--- src/rtl/control_sequencer_pkg.sv ---
// Shared types for the SAP-1 controller-sequencer: opcodes, ring states,
// the packed control word and the ring one-hot helper.
package control_sequencer_pkg;

  localparam int OPCODE_W = 4;
  localparam int T_STATES = 6;

  typedef enum logic [OPCODE_W-1:0] {
    OP_LDA = 4'h0,
    OP_ADD = 4'h1,
    OP_SUB = 4'h2,
    OP_OUT = 4'hE,
    OP_HLT = 4'hF
  } opcode_e;

  typedef enum logic [2:0] {
    ST_IDLE = 3'd0,
    ST_T1   = 3'd1,
    ST_T2   = 3'd2,
    ST_T3   = 3'd3,
    ST_T4   = 3'd4,
    ST_T5   = 3'd5,
    ST_T6   = 3'd6,
    ST_HALT = 3'd7
  } tstate_e;

  typedef struct packed {
    logic cp;
    logic ep;
    logic lm;
    logic ce;
    logic li;
    logic ei;
    logic la;
    logic ea;
    logic su;
    logic eu;
    logic lb;
    logic lo;
  } ctrl_word_t;

  // IDLE and HALT have no ring position, so they map to all-zero.
  function automatic logic [T_STATES-1:0] ring_onehot(tstate_e s);
    logic [T_STATES-1:0] v;
    v = '0;
    case (s)
      ST_T1:   v[0] = 1'b1;
      ST_T2:   v[1] = 1'b1;
      ST_T3:   v[2] = 1'b1;
      ST_T4:   v[3] = 1'b1;
      ST_T5:   v[4] = 1'b1;
      ST_T6:   v[5] = 1'b1;
      default: v = '0;
    endcase
    return v;
  endfunction

endpackage

--- src/rtl/control_sequencer_if.sv ---
// Control-sequencer bundle: run/opcode in, control word, ring position and halt flag out.
interface control_sequencer_if;
  import control_sequencer_pkg::*;

  logic                run;
  logic [OPCODE_W-1:0] opcode;
  logic                cp, ep, lm, ce, li, ei, la, ea, su, eu, lb, lo;
  logic [T_STATES-1:0] t_state;
  logic                halted;

  modport master (
    input  run, opcode,
    output cp, ep, lm, ce, li, ei, la, ea, su, eu, lb, lo, t_state, halted
  );

  modport slave (
    output run, opcode,
    input  cp, ep, lm, ce, li, ei, la, ea, su, eu, lb, lo, t_state, halted
  );
endinterface

--- src/rtl/control_sequencer_t_state_ring.sv ---
// T-state ring: IDLE -> T1..T6 loop, gated by run, with HLT capture into a
// sticky HALT state. Advances on the falling clock edge.
module control_sequencer_t_state_ring
  import control_sequencer_pkg::*;
(
  input  logic                clock,
  input  logic                reset,
  input  logic                run,
  input  logic                hlt_decoded,
  output tstate_e             state,
  output logic [T_STATES-1:0] t_state,
  output logic                halted
);

  tstate_e state_reg, state_next;

  // Negedge update lets the decoded controls settle before datapath posedge loads.
  always_ff @(negedge clock or negedge reset) begin
    if (!reset) state_reg <= ST_IDLE;
    else        state_reg <= state_next;
  end

  always_comb begin
    state_next = state_reg;
    if (run) begin
      case (state_reg)
        ST_IDLE: state_next = ST_T1;
        ST_T1:   state_next = ST_T2;
        ST_T2:   state_next = ST_T3;
        ST_T3:   state_next = ST_T4;
        ST_T4:   state_next = hlt_decoded ? ST_HALT : ST_T5;
        ST_T5:   state_next = ST_T6;
        ST_T6:   state_next = ST_T1;
        ST_HALT: state_next = ST_HALT;
        default: state_next = ST_IDLE;
      endcase
    end
  end

  always_comb begin
    state   = state_reg;
    t_state = ring_onehot(state_reg);
    halted  = (state_reg == ST_HALT);
  end

endmodule

--- src/rtl/control_sequencer.sv ---
// SAP-1 controller-sequencer top: T-state ring plus microcode decode of
// (state, opcode) into the datapath control word.
module control_sequencer
  import control_sequencer_pkg::*;
(
  input  logic                 clock,
  input  logic                 reset,
  control_sequencer_if.master  bus
);

  tstate_e             state;
  logic [T_STATES-1:0] t_state;
  logic                halted;
  ctrl_word_t          ctrl;
  opcode_e             op;

  assign op = opcode_e'(bus.opcode);

  control_sequencer_t_state_ring u_ring (
    .clock       (clock),
    .reset       (reset),
    .run         (bus.run),
    .hlt_decoded (op == OP_HLT),
    .state       (state),
    .t_state     (t_state),
    .halted      (halted)
  );

  // Pausing forces the whole word low so a held state cannot repeat its loads.
  always_comb begin
    ctrl = '0;
    if (bus.run) begin
      case (state)
        ST_T1: begin ctrl.ep = 1'b1; ctrl.lm = 1'b1; end
        ST_T2: ctrl.cp = 1'b1;
        ST_T3: begin ctrl.ce = 1'b1; ctrl.li = 1'b1; end
        ST_T4: begin
          case (op)
            OP_LDA, OP_ADD, OP_SUB: begin ctrl.ei = 1'b1; ctrl.lm = 1'b1; end
            OP_OUT:                 begin ctrl.ea = 1'b1; ctrl.lo = 1'b1; end
            default:                ctrl = '0;
          endcase
        end
        ST_T5: begin
          case (op)
            OP_LDA:         begin ctrl.ce = 1'b1; ctrl.la = 1'b1; end
            OP_ADD, OP_SUB: begin ctrl.ce = 1'b1; ctrl.lb = 1'b1; end
            default:        ctrl = '0;
          endcase
        end
        ST_T6: begin
          case (op)
            OP_ADD:  begin ctrl.eu = 1'b1; ctrl.la = 1'b1; end
            OP_SUB:  begin ctrl.su = 1'b1; ctrl.eu = 1'b1; ctrl.la = 1'b1; end
            default: ctrl = '0;
          endcase
        end
        default: ctrl = '0;
      endcase
    end
  end

  always_comb begin
    bus.cp      = ctrl.cp;
    bus.ep      = ctrl.ep;
    bus.lm      = ctrl.lm;
    bus.ce      = ctrl.ce;
    bus.li      = ctrl.li;
    bus.ei      = ctrl.ei;
    bus.la      = ctrl.la;
    bus.ea      = ctrl.ea;
    bus.su      = ctrl.su;
    bus.eu      = ctrl.eu;
    bus.lb      = ctrl.lb;
    bus.lo      = ctrl.lo;
    bus.t_state = t_state;
    bus.halted  = halted;
  end

endmodule

--- src/flat_wrapper.sv ---
// flat-port wrapper written by rule: the top's interface ports become plain ports
module control_sequencer_flat import control_sequencer_pkg::*;
  (clock, reset, bus_run, bus_opcode, bus_cp, bus_ep, bus_lm, bus_ce, bus_li, bus_ei, bus_la, bus_ea, bus_su, bus_eu, bus_lb, bus_lo, bus_t_state, bus_halted);
  control_sequencer_if bus_i ();
  input  logic clock;
  input  logic reset;
  input wire logic [$bits(bus_i.run)-1:0] bus_run;
  input wire logic [$bits(bus_i.opcode)-1:0] bus_opcode;
  output wire logic [$bits(bus_i.cp)-1:0] bus_cp;
  output wire logic [$bits(bus_i.ep)-1:0] bus_ep;
  output wire logic [$bits(bus_i.lm)-1:0] bus_lm;
  output wire logic [$bits(bus_i.ce)-1:0] bus_ce;
  output wire logic [$bits(bus_i.li)-1:0] bus_li;
  output wire logic [$bits(bus_i.ei)-1:0] bus_ei;
  output wire logic [$bits(bus_i.la)-1:0] bus_la;
  output wire logic [$bits(bus_i.ea)-1:0] bus_ea;
  output wire logic [$bits(bus_i.su)-1:0] bus_su;
  output wire logic [$bits(bus_i.eu)-1:0] bus_eu;
  output wire logic [$bits(bus_i.lb)-1:0] bus_lb;
  output wire logic [$bits(bus_i.lo)-1:0] bus_lo;
  output wire logic [$bits(bus_i.t_state)-1:0] bus_t_state;
  output wire logic [$bits(bus_i.halted)-1:0] bus_halted;
  assign bus_i.run = bus_run;
  assign bus_i.opcode = bus_opcode;
  assign bus_cp = bus_i.cp;
  assign bus_ep = bus_i.ep;
  assign bus_lm = bus_i.lm;
  assign bus_ce = bus_i.ce;
  assign bus_li = bus_i.li;
  assign bus_ei = bus_i.ei;
  assign bus_la = bus_i.la;
  assign bus_ea = bus_i.ea;
  assign bus_su = bus_i.su;
  assign bus_eu = bus_i.eu;
  assign bus_lb = bus_i.lb;
  assign bus_lo = bus_i.lo;
  assign bus_t_state = bus_i.t_state;
  assign bus_halted = bus_i.halted;
  control_sequencer u_core (.clock(clock), .reset(reset), .bus(bus_i));
endmodule
--- config.mk ---
export PLATFORM = ihp-sg13g2
export DESIGN_NAME = control_sequencer_flat
export DESIGN_NICKNAME = d
export VERILOG_FILES = /design/src/rtl/control_sequencer_pkg.sv /design/src/rtl/control_sequencer_if.sv /design/src/rtl/control_sequencer_t_state_ring.sv /design/src/rtl/control_sequencer.sv /design/src/flat_wrapper.sv
export SDC_FILE = /design/constraint.sdc
export NUM_CORES = 1
export LEC_CHECK = 0
export ABC_CLOCK_PERIOD_IN_PS = 3500
export BUFFER_PORTS_ARGS = -buffer_cell sg13g2_buf_2
export CAP_MARGIN = 10
export CORE_AREA = 18 18 81 84
export DETAILED_ROUTE_END_ITERATION = 10
export DIE_AREA = 0 0 99 102
export GPL_ROUTABILITY_DRIVEN = 0
export PLACE_DENSITY = 0.46
export SETUP_SLACK_MARGIN = 0.3
export SLEW_MARGIN = 25
export SYNTH_ARGS = -nofsm -noshare
export SYNTH_HDL_FRONTEND = slang
export SYNTH_SLANG_ARGS = --single-unit
export TNS_END_PERCENT = 10
--- constraint.sdc ---
create_clock -name clock -period 3.5 [get_ports clock]
set_clock_uncertainty 0.2 [all_clocks]
set_input_delay 1.05 -clock clock [delete_from_list [all_inputs] [get_ports clock]]
set_output_delay 1.05 -clock clock [all_outputs]
set_load 0.005 [all_outputs]
# After elaboration in Yosys (flattened, before gate mapping)
# Index checks and enable logic that the tools add are counted.
[op_classes]
muxes = 17
order_cmp = 0
n_bitwise = 0
mul = 0
eq_ne = 11
add_sub_neg = 0
shifts = 0
reduce_logical = 5
div = 0
[op_table]
columns = ["op", "n"]
rows = [
  ["$pmux 3 s7", 1],
  ["$pmux 7 s3", 1],
  ["$eq 3x3->1 const B", 4],
  ["$mux 12", 1],
  ["$mux 1", 11],
  ["$eq 4x4->1 const B", 2],
  ["$pmux 2 s2", 2],
  ["$eq 3x2->1 const B", 2],
  ["$eq 4x1->1 const B", 1],
  ["$eq 4x2->1 const B", 1],
  ["$logic_not 4->1", 1],
  ["$reduce_or 2->1", 2],
  ["$eq 3x1->1 const B", 1],
  ["$logic_not 3->1", 1],
  ["$reduce_or 3->1", 1],
  ["$mux 2", 1],
]
[word_totals]
mem_bits_rw = 0
word_cells = 34
in_bits = 7
reg_bits = 3
rom_bits = 0
latchBits = 0
mem_count = 0

# Logic depth before layout (Yosys ltp)
# Gate-level depths: netlist of the first run.
[depth]
ltp_word = 5
mapped_depth = 4
mapped_depth_nobuf = 3

# Modules after synthesis
# From an unflattened synthesis of the first run, not the netlist that was laid out.
[unflattened]
cells_unflattened = 57
hier_area_um2 = 665.8
[modules_own_cells]
columns = ["mod", "cells_each", "instances", "seq_area_each_um2", "area_per_inst_um2"]
rows = [
  ["control_sequencer_t_state_ring", 26, 1, 147.0, 377.3],
  ["control_sequencer", 31, 1, 0.0, 288.5],
]

==> impl.org, run 1 <==
** Status
- The flow ran to the end, but the final reports show violations.
- The checks that failed: setup timing.

** Synthesis
- After synthesis the cells add up to a little over 600 um^2.
- After synthesis, the netlist uses 21 different library cells.
- FF+latch count, synth :: 3
- Synth Warn # :: 1
- Cells after synthesis :: 53
- Main area contributors after synthesis :: dfrbpq_1 (24%), and2_1 (8.9%), o21ai_1 (7.4%)
- The number of nets in the synthesized netlist is 60.
- Cell type with the largest total area after synthesis :: dfrbpq_1
- After synthesis, flip-flops and latches occupy a little under a quarter of the total area.
- Portion of synthesized cell area occupied by the leading cell type :: between 20% and 30%
- Avg Synthesized Cell Area :: around 12 um^2

** Drt
- For this run, the detailed router's first-pass iteration total came to 3.
- After detailed routing, the Metal3 layer carries approximately 810 um of wire.
- In the routed layout, each cell is associated on average with a via count of around 4.5.
- Total length of routed Metal4 wires :: 0 um
- Vias post-DR :: around 480
- Metal2 WL :: ~1300 um
- The first routing iteration left 18 violations.
- The routed design has 2080 um of wire.
- After detailed routing, the number of remaining DRC violations is 0.
- Routed length per instance :: between 15 and 20 um
- The detail route stage leaves a number of antenna-violating nets equal to 0.

** Die
- The floorplan step set the die height to ~100 um.
- Die extent in x :: approximately 99 um
- The region available for standard cell placement spans 4010 um^2.
- Num tapcells :: 0
- Top Ports :: 26
- Std-Cell Rows :: 17
- The die covers between 10000 and 15000 um^2.
- For this configuration, the core starts out at a cell density of about 15%.

** Final layout
- In the final layout, the share of cells above drive strength 1 is around 45%.
- After the last flow step, the layout net total stands at approximately 110.
- The repair_antennas step left the layout with diodes totalling 0.
- Area growth, synth to finish :: 82.0%
- Util after Layout :: around 28%
- Flip-flop count of the largest register after layout :: 3

** Clock network
- Clock insertion delay at the later pin of the skew report :: 0.17 ns
- Total number of clock tree sinks :: 3
- In this run the number of H-tree levels came out at 1.
- Clock tree synthesis inserted a total of 3 buffers.
- Clock slew seen by the registers of the worst setup and hold paths :: 0.02 ns
- Library cell used as clock root buffer :: buf_2
- CTS tree :: done
- Hold bufs inserted after CTS :: 0
- The longest clock path from root to sink contains 2 buffers.

** Worst setup path
- Critical Setup Path Class :: reg2out
- Slack of the worst reg-to-reg path :: approximately 2.5 ns
- Capture point of the critical path :: bus_t_state[3]
- Crit path required time :: between 2 and 2.5 ns
- STA classifies the critical path endpoint as an output pin.
- In this run the worst path has a maximum fanout of 5.
- Capture point of the worst reg-to-reg path :: u_core.u_ring.state[0]
- Critical Path AT :: 2.64 ns
- R2R depth :: 5
- The worst register-to-register path begins at u_core.u_ring.state[0].
- STA classifies the critical path startpoint as a register.
- Tracing the worst setup path back leads to its startpoint at u_core.u_ring.state[0].

** Timing
- The number of max-fanout violations in the final report is 0.
- Setup slack on the critical path of the routed design comes to -0.387 ns.
- Transition time of the tightest slew-check pin :: 0.141 ns
- Final number of hold-violating endpoints :: 0
- The count of pins over their slew limit is 0.
- Tightest slew margin relative to the limit :: between 90% and 100%
- Setup repair after global routing missed its margin :: true
- Setup violations remaining at the end of the flow were counted as 19.
- Final Hold Slack :: 0.217 ns

** Worst hold path
- Type of the worst min-delay path :: reg2reg
- The worst hold path was traced through 3 stages.

** Power and ir drop
- The analysis attributes to cell leakage a power of 184 nW.
- Dividing total power by cell area gives a power density of about 280 nW/um^2.
- Across the VDD grid, the largest voltage drop is approximately 3 mV.

** Global route
- Global route overflow :: 0
- Entering global routing, the biggest net connects 6 pins.
- The initial antenna violation count is 0.
- Number of global-route vias before repair :: around 520
- GRT Total Usage :: under 10%
- The first global-routing pass estimated between 3000 and 4000 um of wire.

** Place
- Buffers placed on the I/O ports in this run total 25.
- Dpl hpwl :: about 1700 um

** Flow run
- Max-cap violations in this run came to 0.
-- Yosys cell counts (all sizes together) --
library cell  number
and2               6
nor2               6
inv                5
o21ai              5
nand2b             4
nor2b              4
a21oi              3
dfrbpq             3
nand2              3
and3               2
buf                2
nand3              2
nor3               2
nand3b             1
nand4              1
or2                1
or4                1
xnor2              1
xor2               1
-- critical path: stages, from the launching register on --
cell      delay (ns)
dfrbpq_2        0.20
buf_2           0.08
nor2b_2         0.09
buf_1           0.09
buf_1           0.07
nor2b_1         0.10
buf_2           0.09
-- routing by layer --
| metal | vias up | part of all wire (%) | global-route usage (%) |
|---|---|---|---|
| Metal1 | 280 | - | - |
| Metal2 | 198 | 61 | 8.65 |
| Metal3 | 0 | 39 | 4.50 |
| Metal4 | 0 | 0 | 0 |
| Metal5 | - | 0 | 0 |
-- area by class of cell --
class                   count  area [um^2]
clock buffers               3         27.2
clock inverters             4         21.8
fillers                   301         2890
inverters                   4         21.8
multi-input cells          43          452
flip-flops and latches      3          152
repair buffers             49          441
-- placed cells by master, fill, tap and decap left out, drive strengths merged, types with 2 or more instances in the layout --
cell     n
dfrbpq   3
nand3    2
o21ai    5
nand2b   4
a21oi    3
nor2b    4
inv      8
and3     2
and2     6
buf     52
nor2     6
nand2    3
nor3     2
-- what timing repair did --
action,4_1_cts,5_1_grt
pin swaps,9,5
gates resized for setup,17,1
cloned,0,0
setup endpoints to repair,22,22
setup buffers,0,1
-- how the worst min path moves through the flow --
| stage | startpoint | end |
|---|---|---|
| after floorplan | u_core.u_ring.state[2] | u_core.u_ring.state[2] |
| after global placement | u_core.u_ring.state[0] | u_core.u_ring.state[1] |
| after detailed placement | u_core.u_ring.state[0] | u_core.u_ring.state[1] |
| after CTS | u_core.u_ring.state[0] | u_core.u_ring.state[1] |
| after global routing | u_core.u_ring.state[0] | u_core.u_ring.state[1] |
| final | u_core.u_ring.state[0] | u_core.u_ring.state[1] |
-- metrics by stage --
step | power (mW) | instance area (um^2) | worst slack (ns) | TNS [ns] | instances
after global routing | 0.338 | 1120 | -0.492 | -7.58 | 106
after CTS | 0.308 | 1100 | -0.390 | -6.08 | 105
after floorplan | 0.161 | 624 | -0.204 | -1.17 | 53
final | 0.307 | 1120 | -0.387 | -6.01 | 106
after detailed placement | 0.236 | 989 | -0.218 | -3.06 | 99
after global placement | 0.235 | 989 | -0.235 | -3.15 | 99
-- logic make-up after synthesis --
kind of cell,synth area share (%)
flops,24.0
buf+inv,9.47
compound gates,11.8
xor+xnor,4.73
simple gates,50.0
-- power by group --
group          switching (mW)  total, mW  internal, mW
logic                  0.0797      0.189         0.109
registers              0.0113     0.0817        0.0704
clock network          0.0160     0.0364        0.0203
total                   0.107      0.307         0.200
(Power assumes the default switching activity.)
==> inputs of run 2 (changes only) <==
--- a/config.mk
+++ b/config.mk
@@ -9,7 +9,7 @@
 export BUFFER_PORTS_ARGS = -buffer_cell sg13g2_buf_2
 export CAP_MARGIN = 10
-export CORE_AREA = 18 18 81 84
+export CORE_AREA = 35 35 98 101
 export DETAILED_ROUTE_END_ITERATION = 10
-export DIE_AREA = 0 0 99 102
+export DIE_AREA = 0 0 133 136
 export GPL_ROUTABILITY_DRIVEN = 0
 export PLACE_DENSITY = 0.46
--- a/constraint.sdc
+++ b/constraint.sdc
@@ -3,3 +3,3 @@
 set_input_delay 1.05 -clock clock [delete_from_list [all_inputs] [get_ports clock]]
 set_output_delay 1.05 -clock clock [all_outputs]
-set_load 0.005 [all_outputs]
+set_load 0.1 [all_outputs]
==> run 2 against run 1 <==
The flow still finishes with violations (setup timing). Via count is 6.9% higher. Die area is 79% higher. Power is 89% higher. Flip-flop and latch count stayed put. Register-to-register slack worse by 0.08 ns. Wire length is 22% higher. Global-route usage is 1.2 points lower. Core utilization is 20 points higher. Setup slack worse by 0.12 ns. Clock-buffer cell count stayed put. Combinational power is 150% higher. Critical path type unchanged.
==> impl.org, run 2 (synthesis results as in run 1) <==
** Flow run
- Max cap viols :: 0

** Status
- Result of the run :: finished, violations left
- The checks that failed: setup timing.

** Clock network
- In this run, CTS created clock tree buffers numbering 3.
- Total number of clock tree sinks :: 3
- TritonCTS built the clock tree.
- CTS built an H-tree with a depth of 1.
- The clock reaches the later pin of the worst-skew pair after around 0.17 ns.
- The number of hold buffers added after CTS was 0.
- Clock-pin slew was measured on the worst setup and hold paths at 0.02 ns.
- Worst-case clock buffer depth :: 2
- The cell sitting at the root of the clock tree is a buf_2.

** Final layout
- Layout cell share with drive strength beyond 1 :: 57.1%
- Top library cells by usage in the layout, fill and taps aside :: buf_16 (19), buf_1 (15), buf_2 (14)
- Antenna Diode Count :: 0
- Once layout is complete, the utilization of the core stands at about 48%.
- Number of filler instances in the final layout :: between 200 and 250
- Post-route standard cell area excluding fillers :: between 1500 and 2000 um^2
- Area growth, synth to finish :: 199%
- Fin nets :: between 100 and 150
- Most common library cell in the layout ignoring fill and taps :: buf_16
- Flip-flop count of the largest register after layout :: 3

** Power and ir drop
- Final total power :: roughly 0.58 mW
- Static leakage :: about 150 nW
- Across the VDD grid, the largest voltage drop is about 2.6 mV.
- Power per cell area :: about 320 nW/um^2

** Place
- The count of buffers added on input and output ports is 25.
- Summed over all nets, the half-perimeter wirelength after detailed placement is between 2000 and 2500 um.
- Once placement finished, the instance area stood at between 1500 and 2000 um^2.
- Worst slack after detailed placement :: -0.367 ns

** Die
- Initial Utilization :: 16.1%
- Top Ports :: 26
- The floorplan has 16 rows.
- For this floorplan the total number of well-tap instances is 0.
- Area enclosed by the die boundary :: about 18000 um^2
- In this run the horizontal extent of the chip is ~130 um.
- Core outline area :: between 3000 and 4000 um^2
- In this run the vertical extent of the chip is ~140 um.

** Timing
- The number of max-fanout violations in the final report was 0.
- In this run the tightest slew margin relative to its limit is slightly above 90%.
- Setup repair after global routing missed its margin :: true
- Final Hold Slack :: 0.199 ns
- Final number of hold-violating endpoints :: 0
- Setup-failing EPs final :: 19
- Setup slack on the critical path of the routed design comes to -0.509 ns.
- Transition time of the tightest slew-check pin :: 0.219 ns
- The count of pins over their slew limit was 0.

** Worst setup path
- Data on the critical path is required at its endpoint by ~2.3 ns.
- Startpoint type of the worst setup path :: register
- Maximum net fanout on the critical path :: 3
- The worst setup path is of the reg2out kind.
- For the worst flop-to-flop path, the logic depth is 6.
- Capturing element type of the critical path :: output pin
- Data on the critical path arrives at its endpoint at about 2.8 ns.

** Drt
- In the routed layout, each cell is associated on average with a via count of approximately 5.
- DRT antenna net count :: 0
- Wires add up to ~2500 um.
- Number of remaining DRC errors :: 0
- DRT Pass-1 Iters :: 3
- After detailed routing, the average wire length per cell comes to around 24 um.
- The detailed router finished its first iteration with 7 violations.
- The routed layout has 511 vias.

** Global route
- Entering global routing, the biggest net connects 6 pins.
- Global routing finished with a remaining overflow of 0.
- Number of global-route vias before repair :: 527
- Initial antenna violation count :: 0
- First-pass GRT wire length :: around 3700 um
- GRT Total Usage :: under 10%

** Worst hold path
- Instance count along the most critical hold path :: 3
- Type of the worst min-delay path :: reg2reg
==> run 2: cell types whose count changed in the layout (fill, tap and decap cells not counted), sizes merged <==
cell and change:
buf -1
==> run 2: layout make-up <==
class                           instances  area, um^2  share of cell area (%)
Clock buffer                            3        27.2                    1.49
Clock inverter                          4        21.8                    1.19
Inverter                                4        25.4                    1.39
Multi-Input combinational cell         43         475                    25.9
Sequential cell                         3         151                    8.22
Timing Repair Buffer                   48        1130                    61.8
==> run 2: timing repair <==
item | CTS | global route
resized for setup | 19 | 8
endpoints found under the setup margin | 22 | 22
setup buffers | 0 | 3
gates cloned | 0 | 0
pin swaps | 6 | 5
==> run 2: layer usage <==
| layer | global-route usage (%) | up-vias | wire length (um) |
|---|---|---|---|
| Metal1 | - | 279 | - |
| Metal2 | 4.72 | 224 | 1370 |
| Metal3 | 3.34 | 8 | 1130 |
| Metal4 | 0 | 0 | 35 |
| Metal5 | 0 | - | 0 |
==> run 2: critical path, stage by stage (launching register included) <==
cell      delay [ns]
dfrbpq_1        0.17
nand2b_2        0.10
or4_1           0.20
o21ai_1         0.21
buf_16          0.15
==> run 2: path summary, 6_finish.rpt <==
path                                         from                endpoint  slack, ns
setup / recovery           u_core.u_ring.state[1]                  bus_ce      -0.51
hold / removal             u_core.u_ring.state[2]  u_core.u_ring.state[2]       0.20
setup reg to reg           u_core.u_ring.state[1]  u_core.u_ring.state[0]       2.45
hold reg to reg            u_core.u_ring.state[2]  u_core.u_ring.state[2]       0.20
max in group asynchronous                   reset  u_core.u_ring.state[2]       0.46
min in group asynchronous                   reset  u_core.u_ring.state[0]       2.62
==> run 2: where the power goes <==
part           switching [mW]  internal (mW)
sequential            0.00710         0.0692
combinational           0.238          0.232
clock                  0.0147         0.0202
total                   0.259          0.322
==> run 2: metrics by stage <==
stage,TNS (ns),instances
floorplan,-9.52,53
global placement,-4.84,96
detailed placement,-5.10,96
CTS,-7.96,102
global route,-8.84,105
finish,-7.65,105
==> inputs of run 3 (changes only) <==
--- a/config.mk
+++ b/config.mk
@@ -15,4 +15,5 @@
 export PLACE_DENSITY = 0.46
 export SETUP_SLACK_MARGIN = 0.3
+export SKIP_LAST_GASP = 1
 export SLEW_MARGIN = 25
 export SYNTH_ARGS = -nofsm -noshare
--- a/constraint.sdc
+++ b/constraint.sdc
@@ -3,3 +3,3 @@
 set_input_delay 1.05 -clock clock [delete_from_list [all_inputs] [get_ports clock]]
 set_output_delay 1.05 -clock clock [all_outputs]
-set_load 0.1 [all_outputs]
+set_load 0.02 [all_outputs]
==> run 3 against run 2 <==
The flow still finishes with violations (setup timing). Highest routed layer is now Metal3. First-iteration DRC count is 29% lower. Critical endpoint is now bus_la. Die area stayed put. Core utilization is 21 points lower. Cell count is 2.9% lower.
==> impl.org, run 3 (synthesis results as in run 1) <==
** Status
- Result of the run :: finished, violations left
- The checks that failed: setup timing.

** Clock network
- Clock slew seen by the registers of the worst setup and hold paths :: roughly 0.020 ns
- Total number of clock tree sinks :: 3
- CTS placed an instance of buf_2 at the clock tree root.
- Clock insertion delay at the later pin of the skew report :: approximately 0.17 ns
- Buffers inserted during clock tree synthesis total 3.
- Number of levels in the clock H-tree :: 1
- CTS tree :: done
- Counting along the longest clock path gives a buffer depth of 2.

** Timing
- Final setup slack of the worst path :: -0.385 ns
- Final number of hold-violating endpoints :: 0
- Transition time of the tightest slew-check pin :: between 0.1 and 0.15 ns
- Tightest slew margin relative to the limit :: a little over nine tenths
- Final max-slew violation count :: 0
- Setup repair after global routing could not meet its margin everywhere.
- Setup-failing EPs final :: 19
- Max-fanout violation count :: 0

** Power and ir drop
- Static leakage :: approximately 170 nW
- The analysis attributes to net switching a power of ~0.12 mW.
- Worst VDD drop :: a little over 1 mV
- Cell Int Power :: 0.173 mW
- The clock network accounts for between 10% and 20% of the total power.
- Net switching is approximately two fifths of the power.
- Seq pwr share :: 27.8%
- Power per cell area :: 284 nW/um^2
- Comb pwr share :: 59.9%

** Worst setup path
- The critical path is of the reg2out type.
- Measured in cells, the most critical reg-to-reg path has a length of 5.
- The worst setup path is captured at an output pin.
- Slowest stage delay, CP :: around 0.22 ns
- The critical path crosses 4 cells after its start point.
- The kind of cell with the highest combined delay along the critical path is simple AND/OR/NAND/NOR gates.
- Crit path required time :: around 2.3 ns
- Maximum net fanout on the critical path :: 4
- The worst setup path is launched from a register.
- Together, buffers and inverters on the worst path number 1.
- At the worst endpoint, the arrival time is 2.64 ns.
- Among all stages on the critical path, the largest delay is contributed by or4_1.
- List of cells traversed by the critical path :: nand2_2 > or4_1 > o21ai_1 > buf_2

** Drt
- After detailed routing, the average wire length per cell comes to approximately 24 um.
- Using the TritonRoute via totals, the vias-per-cell ratio works out to roughly 4.4.
- Vias post-DR :: 450
- The pre-antenna-repair detailed-routing pass consisted of 4 iterations.
- DRT antenna net count :: 0
- Number of remaining DRC errors :: 0
- Routed Wire Length :: between 2000 and 2500 um
- DRC marker count from the first detailed-route iteration :: 5

** Die
- Top Ports :: 26
- Initial Utilization :: approximately 16%
- The floorplan step defined a core boundary enclosing roughly 3800 um^2.
- The die is 136 um tall.
- Die extent in x :: between 100 and 150 um
- The floorplan has 16 rows.
- Area enclosed by the die boundary :: 18100 um^2
- Tap insertion was completed with 0 tapcells.

** Global route
- Number of global-route vias before repair :: 500
- The initial antenna violation count came to 0.
- Global route overflow :: 0
- The first global-routing pass estimated between 3000 and 4000 um of wire.
- Entering global routing, the biggest net connects 6 pins.
- Global routing used between 1.5 and 2% of the available tracks across all layers.

** Worst hold path
- Type of the worst min-delay path :: reg2reg
- The worst hold path was traced through 3 stages.

** Final layout
- Fin nets :: 110
- Antenna Diode Count :: 0
- Measured on the finished design, the core utilization comes to 26.9%.
- The register with the most flip-flops in the layout has 3 of them.
- Top library cells by usage in the layout, fill and taps aside :: buf_2 (31), buf_1 (17), inv_1 (8)
- Area growth, synth to finish :: 66.9%
- Of the cells placed in the final design, the portion with a size suffix greater than 1 is a little under two fifths.
- Most common library cell in the layout ignoring fill and taps :: buf_2
- Non-Filler Instances :: 102

** Place
- In this run the tool buffered the top-level ports with 25 buffer cells.
- Once placement completed, the tool counted placed cells totaling 95.
- Dpl hpwl :: ~2100 um

** Flow run
- Max-cap violations in this run came to 0.
==> run 3: changes by cell type in the layout (fill, tap and decap cells not counted), sizes merged <==
cell  delta
buf      -3
==> run 3: area by class of cell <==
cell class / count / area [um^2]
fillers: 295 / 2780
clock inverters: 4 / 21.8
multi-input cells: 43 / 423
clock buffers: 3 / 27.2
repair buffers: 45 / 377
inverters: 4 / 21.8
flip-flops and latches: 3 / 152
==> run 3: final timing paths <==
path	from	endpoint	slack, ns
worst max-delay path	u_core.u_ring.state[0]	bus_la	-0.39
worst min-delay path	u_core.u_ring.state[1]	u_core.u_ring.state[1]	0.22
worst max register to register	u_core.u_ring.state[2]	u_core.u_ring.state[1]	2.55
worst min register to register	u_core.u_ring.state[1]	u_core.u_ring.state[1]	0.22
max in group asynchronous	reset	u_core.u_ring.state[0]	0.46
min in group asynchronous	reset	u_core.u_ring.state[2]	2.61
==> run 3: per-layer routing <==
layer / up-vias / GRT usage, % / wire length [um]
Metal4: 0 / 0 / 0
Metal1: 273 / - / -
Metal3: 0 / 3.28 / 1130
Metal2: 177 / 4.06 / 1270
Metal5: - / 0 / 0
==> run 3: power groups by stage <==
stage	sequential (mW)	combinational [mW]	clock, mW
4_1_cts	0.0806	0.178	0.0370
3_5_place_dp	0.0773	0.173	0.00465
6_report	0.0807	0.174	0.0358
5_1_grt	0.0831	0.192	0.0397
3_3_place_gp	0.0765	0.172	0.00465
2_1_floorplan	0.0795	0.100	0.00465
==> run 3: tightest hold or removal path, stage by stage (launching register included) <==
cell and delay [ns]:
dfrbpq_2 0.18, buf_2 0.09, o21ai_1 0.05, o21ai_1 0.05
==> run 3: repair_timing <==
action,4_1_cts,5_1_grt
setup endpoints to repair,22,22
hold buffers,0,0
gates resized for setup,4,2
pin swaps,5,1
setup buffers,1,0
==> run 3: metrics by stage <==
step | setup TNS [ns] | instance area, um^2 | hold slack, ns | worst slack (ns) | total power, mW
2_1_floorplan | -2.10 | 628 | 0.102 | -0.304 | 0.184
3_3_place_gp | -3.37 | 960 | 0.214 | -0.228 | 0.253
3_5_place_dp | -3.49 | 960 | 0.222 | -0.234 | 0.255
4_1_cts | -6.84 | 1020 | 0.217 | -0.404 | 0.296
5_1_grt | -7.71 | 1020 | 0.242 | -0.459 | 0.315
6_report | -6.22 | 1020 | 0.215 | -0.385 | 0.291
